File: src/rtl/reg_file_param.sv
// reg_file_param: parametrised register file with three combinational read ports, one write port,
// a write-protected constant register, a sticky illegal-write flag and a one-entry-per-cycle clear engine.
// Optional macro REGFILE_BYPASS_EN forwards same-cycle legal write data to matching read ports.
module reg_file_param #(
  parameter int                 DATA_W     = 32,
  parameter int                 ADDR_W     = 4,
  parameter int                 DEPTH      = 16,
  parameter int                 PROT_ADDR  = DEPTH - 1,
  parameter logic [DATA_W-1:0]  PROT_VALUE = {DATA_W{1'b0}}
) (
  input  logic              clk,
  input  logic              rst,
  input  logic [ADDR_W-1:0] R_Addr_A,
  input  logic [ADDR_W-1:0] R_Addr_B,
  input  logic [ADDR_W-1:0] R_Addr_C,
  output logic [DATA_W-1:0] R_Data_A,
  output logic [DATA_W-1:0] R_Data_B,
  output logic [DATA_W-1:0] R_Data_C,
  input  logic [ADDR_W-1:0] W_Addr,
  input  logic [DATA_W-1:0] W_Data,
  input  logic              Write_Reg,
  input  logic              Clr_Req,
  input  logic              Err_Clr,
  output logic              Busy,
  output logic              Clr_Done,
  output logic              Error_W
);

  typedef enum logic [0:0] {
    IDLE  = 1'b0,
    CLEAR = 1'b1
  } state_e;

  localparam int                IDX_W    = (DEPTH > 1) ? $clog2(DEPTH) : 1;
  localparam logic [ADDR_W:0]   DEPTH_W  = (ADDR_W + 1)'(DEPTH);
  localparam logic [ADDR_W-1:0] PROT_A   = ADDR_W'(PROT_ADDR);
  localparam logic [ADDR_W-1:0] LAST_PTR = ADDR_W'(DEPTH - 1);

  logic [DATA_W-1:0] regs_q [DEPTH];
  logic [DATA_W-1:0] regs_d [DEPTH];
  state_e            state_q, state_d;
  logic [ADDR_W-1:0] ptr_q, ptr_d;
  logic              busy_q, busy_d;
  logic              done_q, done_d;
  logic              err_q, err_d;
  logic              wr_legal_s;
  logic              wr_illegal_s;

  function automatic logic in_range(input logic [ADDR_W-1:0] addr);
    return ({1'b0, addr} < DEPTH_W);
  endfunction

  // Upper address bits are zero whenever in_range holds, so the narrow index is exact.
  function automatic logic [DATA_W-1:0] read_port(input logic [ADDR_W-1:0] addr);
    logic [DATA_W-1:0] data;
    data = {DATA_W{1'b0}};
    if (in_range(addr)) begin
      data = regs_q[addr[IDX_W-1:0]];
    end else begin
      data = {DATA_W{1'b0}};
    end
`ifdef REGFILE_BYPASS_EN
    if (wr_legal_s && (addr == W_Addr)) begin
      data = W_Data;
    end else begin
      data = data;
    end
`endif
    return data;
  endfunction

  // Classify the write port; writes while the clear engine runs are neither legal nor illegal.
  always_comb begin
    wr_legal_s   = 1'b0;
    wr_illegal_s = 1'b0;
    if (Write_Reg && !busy_q) begin
      wr_legal_s   = in_range(W_Addr) && (W_Addr != PROT_A);
      wr_illegal_s = !in_range(W_Addr) || (W_Addr == PROT_A);
    end else begin
      wr_legal_s   = 1'b0;
      wr_illegal_s = 1'b0;
    end
  end

  // Next-state: write commit, clear-engine sweep and sticky error tracking.
  always_comb begin
    regs_d  = regs_q;
    state_d = state_q;
    ptr_d   = ptr_q;
    busy_d  = busy_q;
    done_d  = 1'b0;
    err_d   = err_q;
    case (state_q)
      IDLE: begin
        if (wr_legal_s) begin
          regs_d[W_Addr[IDX_W-1:0]] = W_Data;
        end else begin
          regs_d = regs_q;
        end
        if (Clr_Req) begin
          state_d = CLEAR;
          busy_d  = 1'b1;
          ptr_d   = {ADDR_W{1'b0}};
        end else begin
          state_d = IDLE;
          busy_d  = 1'b0;
        end
      end
      CLEAR: begin
        regs_d[ptr_q[IDX_W-1:0]] = (ptr_q == PROT_A) ? PROT_VALUE : {DATA_W{1'b0}};
        if (ptr_q == LAST_PTR) begin
          state_d = IDLE;
          busy_d  = 1'b0;
          done_d  = 1'b1;
          ptr_d   = {ADDR_W{1'b0}};
        end else begin
          ptr_d = ptr_q + ADDR_W'(1);
        end
      end
      default: begin
        state_d = IDLE;
        busy_d  = 1'b0;
        ptr_d   = {ADDR_W{1'b0}};
      end
    endcase
    // A same-cycle illegal write beats the error clear.
    if (wr_illegal_s) begin
      err_d = 1'b1;
    end else if (Err_Clr) begin
      err_d = 1'b0;
    end else begin
      err_d = err_q;
    end
  end

  // State registers with synchronous reset to power-on contents.
  always_ff @(posedge clk) begin
    if (rst) begin
      for (int i = 0; i < DEPTH; i++) begin
        regs_q[i] <= (i == PROT_ADDR) ? PROT_VALUE : {DATA_W{1'b0}};
      end
      state_q <= IDLE;
      ptr_q   <= {ADDR_W{1'b0}};
      busy_q  <= 1'b0;
      done_q  <= 1'b0;
      err_q   <= 1'b0;
    end else begin
      regs_q  <= regs_d;
      state_q <= state_d;
      ptr_q   <= ptr_d;
      busy_q  <= busy_d;
      done_q  <= done_d;
      err_q   <= err_d;
    end
  end

  // Combinational read ports.
  always_comb begin
    R_Data_A = read_port(R_Addr_A);
    R_Data_B = read_port(R_Addr_B);
    R_Data_C = read_port(R_Addr_C);
  end

  assign Busy     = busy_q;
  assign Clr_Done = done_q;
  assign Error_W  = err_q;

endmodule

File: config.mk
export PLATFORM = ihp-sg13g2
export DESIGN_NAME = reg_file_param
export DESIGN_NICKNAME = d
export VERILOG_FILES = /design/src/rtl/reg_file_param.sv
export SDC_FILE = /design/constraint.sdc
export NUM_CORES = 1
export LEC_CHECK = 0
export BUFFER_PORTS_ARGS = -buffer_cell sg13g2_buf_2
export CORE_UTILIZATION = 63
export DETAILED_ROUTE_END_ITERATION = 8
export GPL_ROUTABILITY_DRIVEN = 0
export GPL_TIMING_DRIVEN = 0
export PLACE_DENSITY = 0.89
export SYNTH_ARGS = -nofsm -noshare
export SYNTH_HDL_FRONTEND = slang
export SYNTH_SLANG_ARGS = --single-unit
File: constraint.sdc
create_clock -name clk -period 1.3 [get_ports clk]
set_input_delay 0.065 -clock clk [delete_from_list [all_inputs] [get_ports clk]]
set_output_delay 0.065 -clock clk [all_outputs]
set_load 0.02 [all_outputs]
==> metrics.txt, run 1 <==
# TYPE chip_impl_metric gauge
chip_impl_info{name="status",value="finished with violations"} 1
chip_impl_info{name="violations",value="design-rule violations, max-fanout violations, negative setup slack"} 1
chip_impl_metric{name="clock_tree.buffer_depth",unit=""} 3
chip_impl_metric{name="syn_area",unit="mm2"} 0.06202
chip_impl_metric{name="required",unit="ns"} 1.54
chip_impl_metric{name="detailedRoute.firstIterationViolations",unit=""} 15090
chip_impl_metric{name="drv_cap",unit=""} 0
chip_impl_metric{name="p_per_area",unit="mW/mm2"} 545.3
chip_impl_metric{name="clkLatencyLatePin",unit="ns"} 0.45
chip_impl_metric{name="max_freq",unit="MHz"} 546.8
chip_impl_metric{name="worst-path-max-fanout",unit=""} 7
chip_impl_metric{name="final.setup.worst_slack",unit="ns"} -0.5288
chip_impl_metric{name="syn2layout_area_growth",unit="%"} 48.49
chip_impl_metric{name="drc_errors",unit=""} 110
chip_impl_metric{name="post-place-cells",unit=""} 4131
chip_impl_metric{name="grt_overflow",unit=""} 0
chip_impl_metric{name="setup_viol_count_final",unit=""} 605
chip_impl_metric{name="io_buffer_count",unit=""} 140
chip_impl_metric{name="post_drt_via_cell_ratio",unit=""} 11.36
chip_impl_metric{name="gate_count_after_technology_mapping",unit=""} 3171
chip_impl_metric{name="cts-htree-levels",unit=""} 4
chip_impl_metric{name="metal3_wire_len",unit="mm"} 131.1
chip_impl_info{name="startpoint_type",value="flip-flop"} 1
chip_impl_metric{name="largest_clock_skew_in_the_final_design",unit="ns"} 0.06226
chip_impl_info{name="cp_common_cell",value="sg13g2_buf_16"} 1
chip_impl_metric{name="power.total",unit="mW"} 50.22
chip_impl_metric{name="final_util",unit=""} 0.9478
chip_impl_metric{name="hold-worst-slack",unit="ns"} 0.08681
chip_impl_metric{name="tritonroute_pass_1_iters",unit=""} 9
chip_impl_metric{name="hold_violations",unit=""} 0
chip_impl_metric{name="grt_pass1_vias",unit=""} 40647
chip_impl_metric{name="timing.max_slew.rel_slack",unit=""} 0.7596
chip_impl_metric{name="count_of_pins_over_their_slew_limit",unit=""} 0
chip_impl_metric{name="drt_wl_total",unit="mm"} 412.3
chip_impl_metric{name="grt_first_pass_wirelength",unit="mm"} 434.1
chip_impl_metric{name="finish.net_count",unit=""} 4779
chip_impl_metric{name="dp_hpwl",unit="mm"} 182.0
chip_impl_info{name="worstHoldPathType",value="in2reg"} 1
chip_impl_info{name="grt_setup_unrepaired",value="true"} 1
chip_impl_metric{name="clkSlewWorstSetupHoldPaths",unit="ns"} 0.03
chip_impl_metric{name="crit_arrival",unit="ns"} 2.07
chip_impl_metric{name="antenna-diode-count",unit=""} 0
chip_impl_metric{name="placementRows",unit=""} 82
chip_impl_metric{name="drv_fanout",unit=""} 1
chip_impl_metric{name="post-route-min-period",unit="ns"} 1.829
chip_impl_info{name="critPathSlowestCell",value="sg13g2_dfrbpq_2"} 1
chip_impl_metric{name="well_tap_count",unit=""} 0
chip_impl_info{name="most_frequent_standard_cell_in_the_layout_excluding_fill_and_tap_cells",value="sg13g2_tiehi"} 1
chip_impl_metric{name="synth_cell_type_count",unit=""} 36
chip_impl_metric{name="dr_wl_metal4",unit="mm"} 118.8
chip_impl_metric{name="yosysWarningCount",unit=""} 1
chip_impl_metric{name="avgRoutedWirePerCell",unit="um"} 86.99
chip_impl_info{name="worstPathCellList",value="buf_16 -> buf_16 -> buf_16 -> buf_16 -> buf_16 -> buf_16 -> buf_16 -> buf_16 -> buf_16 -> buf_16 -> buf_16 -> buf_8 -> o21ai_1 -> o21ai_1"} 1
chip_impl_info{name="tritoncts",value="built"} 1
chip_impl_metric{name="ffs_latches_synth",unit=""} 520
chip_impl_metric{name="floorplan.initialDensity",unit=""} 0.6383
chip_impl_info{name="most-common-layout-cells",value="sg13g2_tiehi, sg13g2_o21ai_1, sg13g2_buf_1"} 1
chip_impl_metric{name="die_width",unit="um"} 348.8
chip_impl_metric{name="peakVddDrop",unit="uV"} 11920
chip_impl_info{name="clock-root-buffer",value="sg13g2_buf_16"} 1
chip_impl_metric{name="yosys.area.top_type_share",unit=""} 0.4108
chip_impl_info{name="crit_type",value="reg2reg"} 1
chip_impl_metric{name="fin_cells",unit=""} 4739
chip_impl_metric{name="grt_antenna_before_repair",unit=""} 0
chip_impl_metric{name="fp.coreArea",unit="mm2"} 0.09715
chip_impl_metric{name="post_route_cells_drive_above_1_share",unit=""} 0.3710
chip_impl_metric{name="pin_count_of_the_biggest_net_entering_global_routing",unit=""} 17
chip_impl_metric{name="grt_usage",unit=""} 0.3391
chip_impl_metric{name="worst_path_largest_cell_delay",unit="ns"} 0.21
chip_impl_info{name="synth.largest_area_cell",value="sg13g2_dfrbpq_1"} 1
chip_impl_info{name="end_kind",value="flip-flop"} 1
chip_impl_metric{name="fp.dieH",unit="um"} 348.8
chip_impl_metric{name="n_fill_cell",unit=""} 917
chip_impl_metric{name="max_slew.worst_pin.slew",unit="ns"} 0.6029
chip_impl_metric{name="cts_num_sinks",unit=""} 520
chip_impl_metric{name="design.die.area",unit="mm2"} 0.1216
chip_impl_metric{name="numCtsBuffers",unit=""} 82
chip_impl_metric{name="wirelength_metal2",unit="mm"} 111.2
chip_impl_metric{name="tcrit_tclk_final",unit=""} 1.407
chip_impl_metric{name="avg_cell_area_syn",unit="um2"} 19.56
chip_impl_metric{name="power.leakage",unit="nW"} 1686
chip_impl_info{name="synth.area.top_cells",value="sg13g2_dfrbpq_1, sg13g2_mux4_1, sg13g2_o21ai_1"} 1
chip_impl_metric{name="share_of_synthesized_area_occupied_by_flip_flops_and_latches",unit=""} 0.4108
chip_impl_metric{name="routed-via-count",unit=""} 53816
chip_impl_metric{name="ioPinCount",unit=""} 152
chip_impl_metric{name="ant_nets",unit=""} 0
==> report_power, final <==
part	total (mW)	internal, mW	switching (mW)
Sequential	22.9	22.4	0.593
Clock	17.9	10.8	7.02
Combinational	9.41	4.25	5.16
==> worst paths after layout <==
| path | cells after the start | startpoint | endpoint | slack (ns) |
|---|---|---|---|---|
| worst max register to register | 14 | state_q | regs_q[153] | -0.53 |
| worst min register to register | 2 | Error_W | Error_W | 0.31 |
| worst max-delay path | 14 | state_q | regs_q[153] | -0.53 |
| worst min-delay path | 5 | W_Addr[2] | regs_q[435] | 0.09 |
==> layer usage <==
metal | GRT usage | up-vias | part of all wire
Metal2 | 0.6380 | 22364 | 0.27
Metal3 | 0.4561 | 10424 | 0.32
Metal5 | 0.04321 | - | 0.12
Metal1 | - | 15195 | -
Metal4 | 0.2578 | 5833 | 0.29
==> timing repair <==
action,4_1_cts,5_1_grt
hold buffers,34,0
resized for setup,1252,824
endpoints found under the hold margin,42,0
setup buffers,178,350
pin swaps,325,431
endpoints found under the setup margin,614,604
gates cloned,0,0
==> synth_stat cells <==
cell / instances
sg13g2_dfrbpq_1: 520
sg13g2_o21ai_1: 389
sg13g2_mux4_1: 384
sg13g2_nand3_1: 240
sg13g2_a22oi_1: 193
sg13g2_inv_1: 192
sg13g2_buf_2: 182
sg13g2_nor3_1: 174
sg13g2_a21o_1: 164
sg13g2_nand2_1: 155
sg13g2_a21oi_1: 141
sg13g2_buf_1: 102
sg13g2_buf_4: 97
sg13g2_and2_1: 67
sg13g2_buf_8: 49
sg13g2_nor2b_1: 32
sg13g2_nor2_1: 15
sg13g2_nand2_2: 13
sg13g2_nand2b_1: 12
sg13g2_nand4_1: 9
sg13g2_nor2b_2: 9
sg13g2_buf_16: 4
sg13g2_nor4_2: 4
sg13g2_a21oi_2: 3
sg13g2_a221oi_1: 3
sg13g2_or2_1: 3
sg13g2_and3_1: 2
sg13g2_inv_2: 2
sg13g2_nand3b_1: 2
sg13g2_nor2_2: 2
sg13g2_nor3_2: 2
sg13g2_nand2b_2: 1
sg13g2_or4_1: 1
sg13g2_tiehi: 1
sg13g2_xnor2_1: 1
sg13g2_xor2_1: 1
==> kinds of logic after synthesis <==
| family | synth area share |
|---|---|
| AOI/OAI and AO/OA | 0.1463 |
| and+or+nand+nor | 0.1064 |
| buffers and inverters | 0.09992 |
| DFF | 0.4108 |
| muxes | 0.2360 |
| xor gates and xnor gates | 0.0004682 |
| other | 0.0001170 |
==> area by class of cell <==
cell class	instances	area, um2	share of cell area
buffer	404	7749	0.08415
clock buffer	97	4400	0.04778
inverter	194	1087	0.01180
multi-input combinational	2022	32430	0.3522
sequential	520	25970	0.2820
tie	520	3774	0.04098
timing repair buffer	982	16680	0.1811
==> sequential cells by signal (all words and copies together) (netlist names) <==
signal / count
Busy: 1
Clr_Done: 1
Error_W: 1
ptr_q: 4
regs_q: 512
state_q: 1
==> metrics by stage <==
step | setup slack [ns] | TNS [ns] | area (um2)
finish | -0.5288 | -171.52 | 92090
global route | -0.4321 | -132.50 | 92090
CTS | -0.1531 | -16.10 | 83720
detailed placement | -1.893 | -612.74 | 69240
global placement | -0.3262 | -13.89 | 67050
floorplan | 0.1407 | 0 | 65780
==> worst max-delay path, delay by kind of cell, from the launching register on <==
| family | cells | cell delay [ns] |
|---|---|---|
| flip-flops | 1 | 0.21 |
| AO/OA/AOI/OAI | 2 | 0.37 |
| buffers and inverters | 12 | 0.97 |
(Power assumes the default switching activity.)
==> run 2, diff against run 1 <==
CORE_UTILIZATION = 50   (was 63)
PLACE_DENSITY = 0.74   (was 0.89)
SETUP_SLACK_MARGIN = 0.05   (was default)
==> run 2 against run 1 <==
The flow finishes with violations (max-fanout violations, negative setup slack). Cell count down 3.4%. Non-clock buffer count decreased by 159. Maximum frequency up 12%. Final area shrank 5.1%. Clock power is 7% lower. Critical path type unchanged. Global-route usage is 13 points lower. Register-to-register slack better by 0.20 ns. Worst hold slack improved by 0.0060 ns. Clock skew shrank 0.053 ns. First-iteration DRC count is 54% lower.
==> metrics.txt, run 2 (synthesis gave the netlist of run 1 again) <==
# TYPE chip_impl_metric gauge
chip_impl_info{name="status",value="finished with violations"} 1
chip_impl_info{name="violations",value="max-fanout violations, negative setup slack"} 1
chip_impl_info{name="most_frequent_standard_cell_in_the_layout_excluding_fill_and_tap_cells",value="sg13g2_tiehi"} 1
chip_impl_metric{name="tcrit_tclk_final",unit=""} 1.253
chip_impl_metric{name="routed-via-count",unit=""} 39962
chip_impl_metric{name="grt_first_pass_wirelength",unit="mm"} 332.0
chip_impl_info{name="most-common-layout-cells",value="sg13g2_tiehi, sg13g2_dfrbpq_1, sg13g2_o21ai_1"} 1
chip_impl_info{name="reg_top3",value="regs_q: 512 flops, ptr_q: 4 flops"} 1
chip_impl_metric{name="post_drt_via_cell_ratio",unit=""} 8.725
chip_impl_metric{name="post_route_cells_drive_above_1_share",unit=""} 0.2998
chip_impl_metric{name="fp.dieH",unit="um"} 387.2
chip_impl_metric{name="design.die.area",unit="mm2"} 0.1499
chip_impl_metric{name="crit_arrival",unit="ns"} 1.82
chip_impl_metric{name="worst-path-max-fanout",unit=""} 8
chip_impl_metric{name="final_design_area_no_fill",unit="mm2"} 0.08743
chip_impl_info{name="grt_setup_unrepaired",value="true"} 1
chip_impl_metric{name="post-route-min-period",unit="ns"} 1.629
chip_impl_info{name="clock-root-buffer",value="sg13g2_buf_16"} 1
chip_impl_info{name="tritoncts",value="built"} 1
chip_impl_metric{name="dr_wl_metal4",unit="mm"} 66.17
chip_impl_info{name="top_signal_layer_used",value="Metal5"} 1
chip_impl_metric{name="detailedRoute.firstIterationViolations",unit=""} 7000
chip_impl_metric{name="well_tap_count",unit=""} 0
chip_impl_info{name="crit_type",value="reg2reg"} 1
chip_impl_metric{name="clock_tree.buffer_depth",unit=""} 3
chip_impl_metric{name="worst_path_largest_cell_delay",unit="ns"} 0.20
chip_impl_metric{name="placementRows",unit=""} 92
chip_impl_metric{name="metal3_wire_len",unit="mm"} 109.1
chip_impl_metric{name="final.setup.worst_slack",unit="ns"} -0.3288
chip_impl_metric{name="p_per_area",unit="mW/mm2"} 540.8
chip_impl_metric{name="ant_nets",unit=""} 0
chip_impl_metric{name="clkLatencyLatePin",unit="ns"} 0.35
chip_impl_metric{name="pin_count_of_the_biggest_net_entering_global_routing",unit=""} 17
chip_impl_metric{name="ioPinCount",unit=""} 152
chip_impl_metric{name="peakVddDrop",unit="uV"} 18620
chip_impl_metric{name="setup_viol_count_final",unit=""} 584
chip_impl_metric{name="largest_clock_skew_in_the_final_design",unit="ns"} 0.009267
chip_impl_metric{name="hold_violations",unit=""} 0
chip_impl_metric{name="dp_hpwl",unit="mm"} 187.6
chip_impl_metric{name="numCtsBuffers",unit=""} 82
chip_impl_metric{name="dpl_cell_area",unit="mm2"} 0.06924
chip_impl_metric{name="grt_overflow",unit=""} 0
chip_impl_metric{name="max_slew.worst_pin.slew",unit="ns"} 0.4408
chip_impl_metric{name="required",unit="ns"} 1.49
chip_impl_info{name="startpoint_type",value="flip-flop"} 1
chip_impl_metric{name="clkSlewWorstSetupHoldPaths",unit="ns"} 0.03
chip_impl_metric{name="io_buffer_count",unit=""} 140
chip_impl_info{name="critPathSlowestCell",value="sg13g2_dfrbpq_2"} 1
chip_impl_metric{name="die_width",unit="um"} 387.2
chip_impl_metric{name="floorplan.initialDensity",unit=""} 0.5069
chip_impl_info{name="regMostFlops",value="regs_q"} 1
chip_impl_metric{name="tritonroute_pass_1_iters",unit=""} 6
chip_impl_metric{name="syn2layout_area_growth",unit="%"} 40.98
chip_impl_metric{name="antenna-diode-count",unit=""} 0
chip_impl_metric{name="wirelength_metal2",unit="mm"} 97.32
chip_impl_metric{name="drt_wl_total",unit="mm"} 284.1
chip_impl_metric{name="drv_cap",unit=""} 0
chip_impl_info{name="end_kind",value="flip-flop"} 1
chip_impl_metric{name="grt_usage",unit=""} 0.2110
chip_impl_metric{name="drc_errors",unit=""} 0
chip_impl_metric{name="power.leakage",unit="nW"} 3197
chip_impl_metric{name="drv_fanout",unit=""} 1
chip_impl_info{name="worstHoldPathType",value="in2reg"} 1
chip_impl_metric{name="avgRoutedWirePerCell",unit="um"} 62.04
chip_impl_metric{name="max_freq",unit="MHz"} 613.9
chip_impl_metric{name="fp.coreArea",unit="mm2"} 0.1224
chip_impl_metric{name="count_of_pins_over_their_slew_limit",unit=""} 0
chip_impl_info{name="worstPathCellList",value="buf_16 -> buf_16 -> buf_16 -> buf_16 -> buf_16 -> buf_16 -> buf_16 -> buf_16 -> buf_16 -> buf_8 -> buf_16 -> buf_16 -> o21ai_1 -> o21ai_1"} 1
chip_impl_metric{name="cts-htree-levels",unit=""} 4
chip_impl_metric{name="cts_num_sinks",unit=""} 520
chip_impl_info{name="cp_common_cell",value="sg13g2_buf_16"} 1
chip_impl_metric{name="grt_pass1_vias",unit=""} 32974
chip_impl_metric{name="n_fill_cell",unit=""} 4344
chip_impl_metric{name="timing.max_slew.rel_slack",unit=""} 0.8242
chip_impl_metric{name="final.setup.tns",unit="ns"} -100.21
chip_impl_metric{name="finish.net_count",unit=""} 4620
chip_impl_metric{name="grt_antenna_before_repair",unit=""} 0
chip_impl_metric{name="largest_reg_flops",unit=""} 512
## run 2: layer usage
metal / up-vias / GRT usage
Metal1: 14924 / -
Metal2: 18239 / 0.4369
Metal3: 5866 / 0.3176
Metal4: 933 / 0.08395
Metal5: - / 0.02166
## run 2: critical path: cells and delay by family (launching register included)
kind	cells	cell delay, ns
buf+inv	12	0.97
compound gates	2	0.28
flops	1	0.20
## run 2: where the power goes
group / internal [mW] / switching [mW]
clock: 10.8 / 5.88
combinational: 3.91 / 3.95
sequential: 22.3 / 0.383
## run 2: cell type report
cell class / count / area, um2 / share of cell area
Sequential cell: 520 / 25680 / 0.2938
Multi-Input combinational cell: 2022 / 31670 / 0.3623
Timing Repair Buffer: 805 / 13290 / 0.1520
Clock buffer: 97 / 4400 / 0.05033
Buffer: 422 / 7517 / 0.08598
Inverter: 194 / 1087 / 0.01243
Tie cell: 520 / 3774 / 0.04317
## run 2: what timing repair did
action,CTS,global route
hold buffers,35,0
pin swaps,210,225
setup endpoints to repair,614,609
hold endpoints to repair,46,0
setup buffers,130,205
gates resized for setup,938,593
## run 2: stage by stage
stage	setup WS, ns	util	hold WS, ns	instances	power [mW]
final	-0.3288	0.7145	0.09277	4580	47.28
after global routing	-0.3432	0.7145	0.01757	4580	47.49
after CTS	-0.1953	0.6654	0.001895	4389	45.14
after detailed placement	-2.039	0.5659	0.2500	4131	28.06
after global placement	-0.3488	0.5480	0.2444	3830	27.61
after floorplan	0.1407	-	0.1708	3690	26.04
## run 2: final timing paths
check / cells past startpoint / startpoint / slack, ns / end
min reg2reg: 1 / regs_q[6] / 0.29 / regs_q[6]
max reg2reg: 14 / state_q / -0.33 / regs_q[180]
max: 14 / state_q / -0.33 / regs_q[180]
min: 5 / W_Addr[3] / 0.09 / regs_q[33]
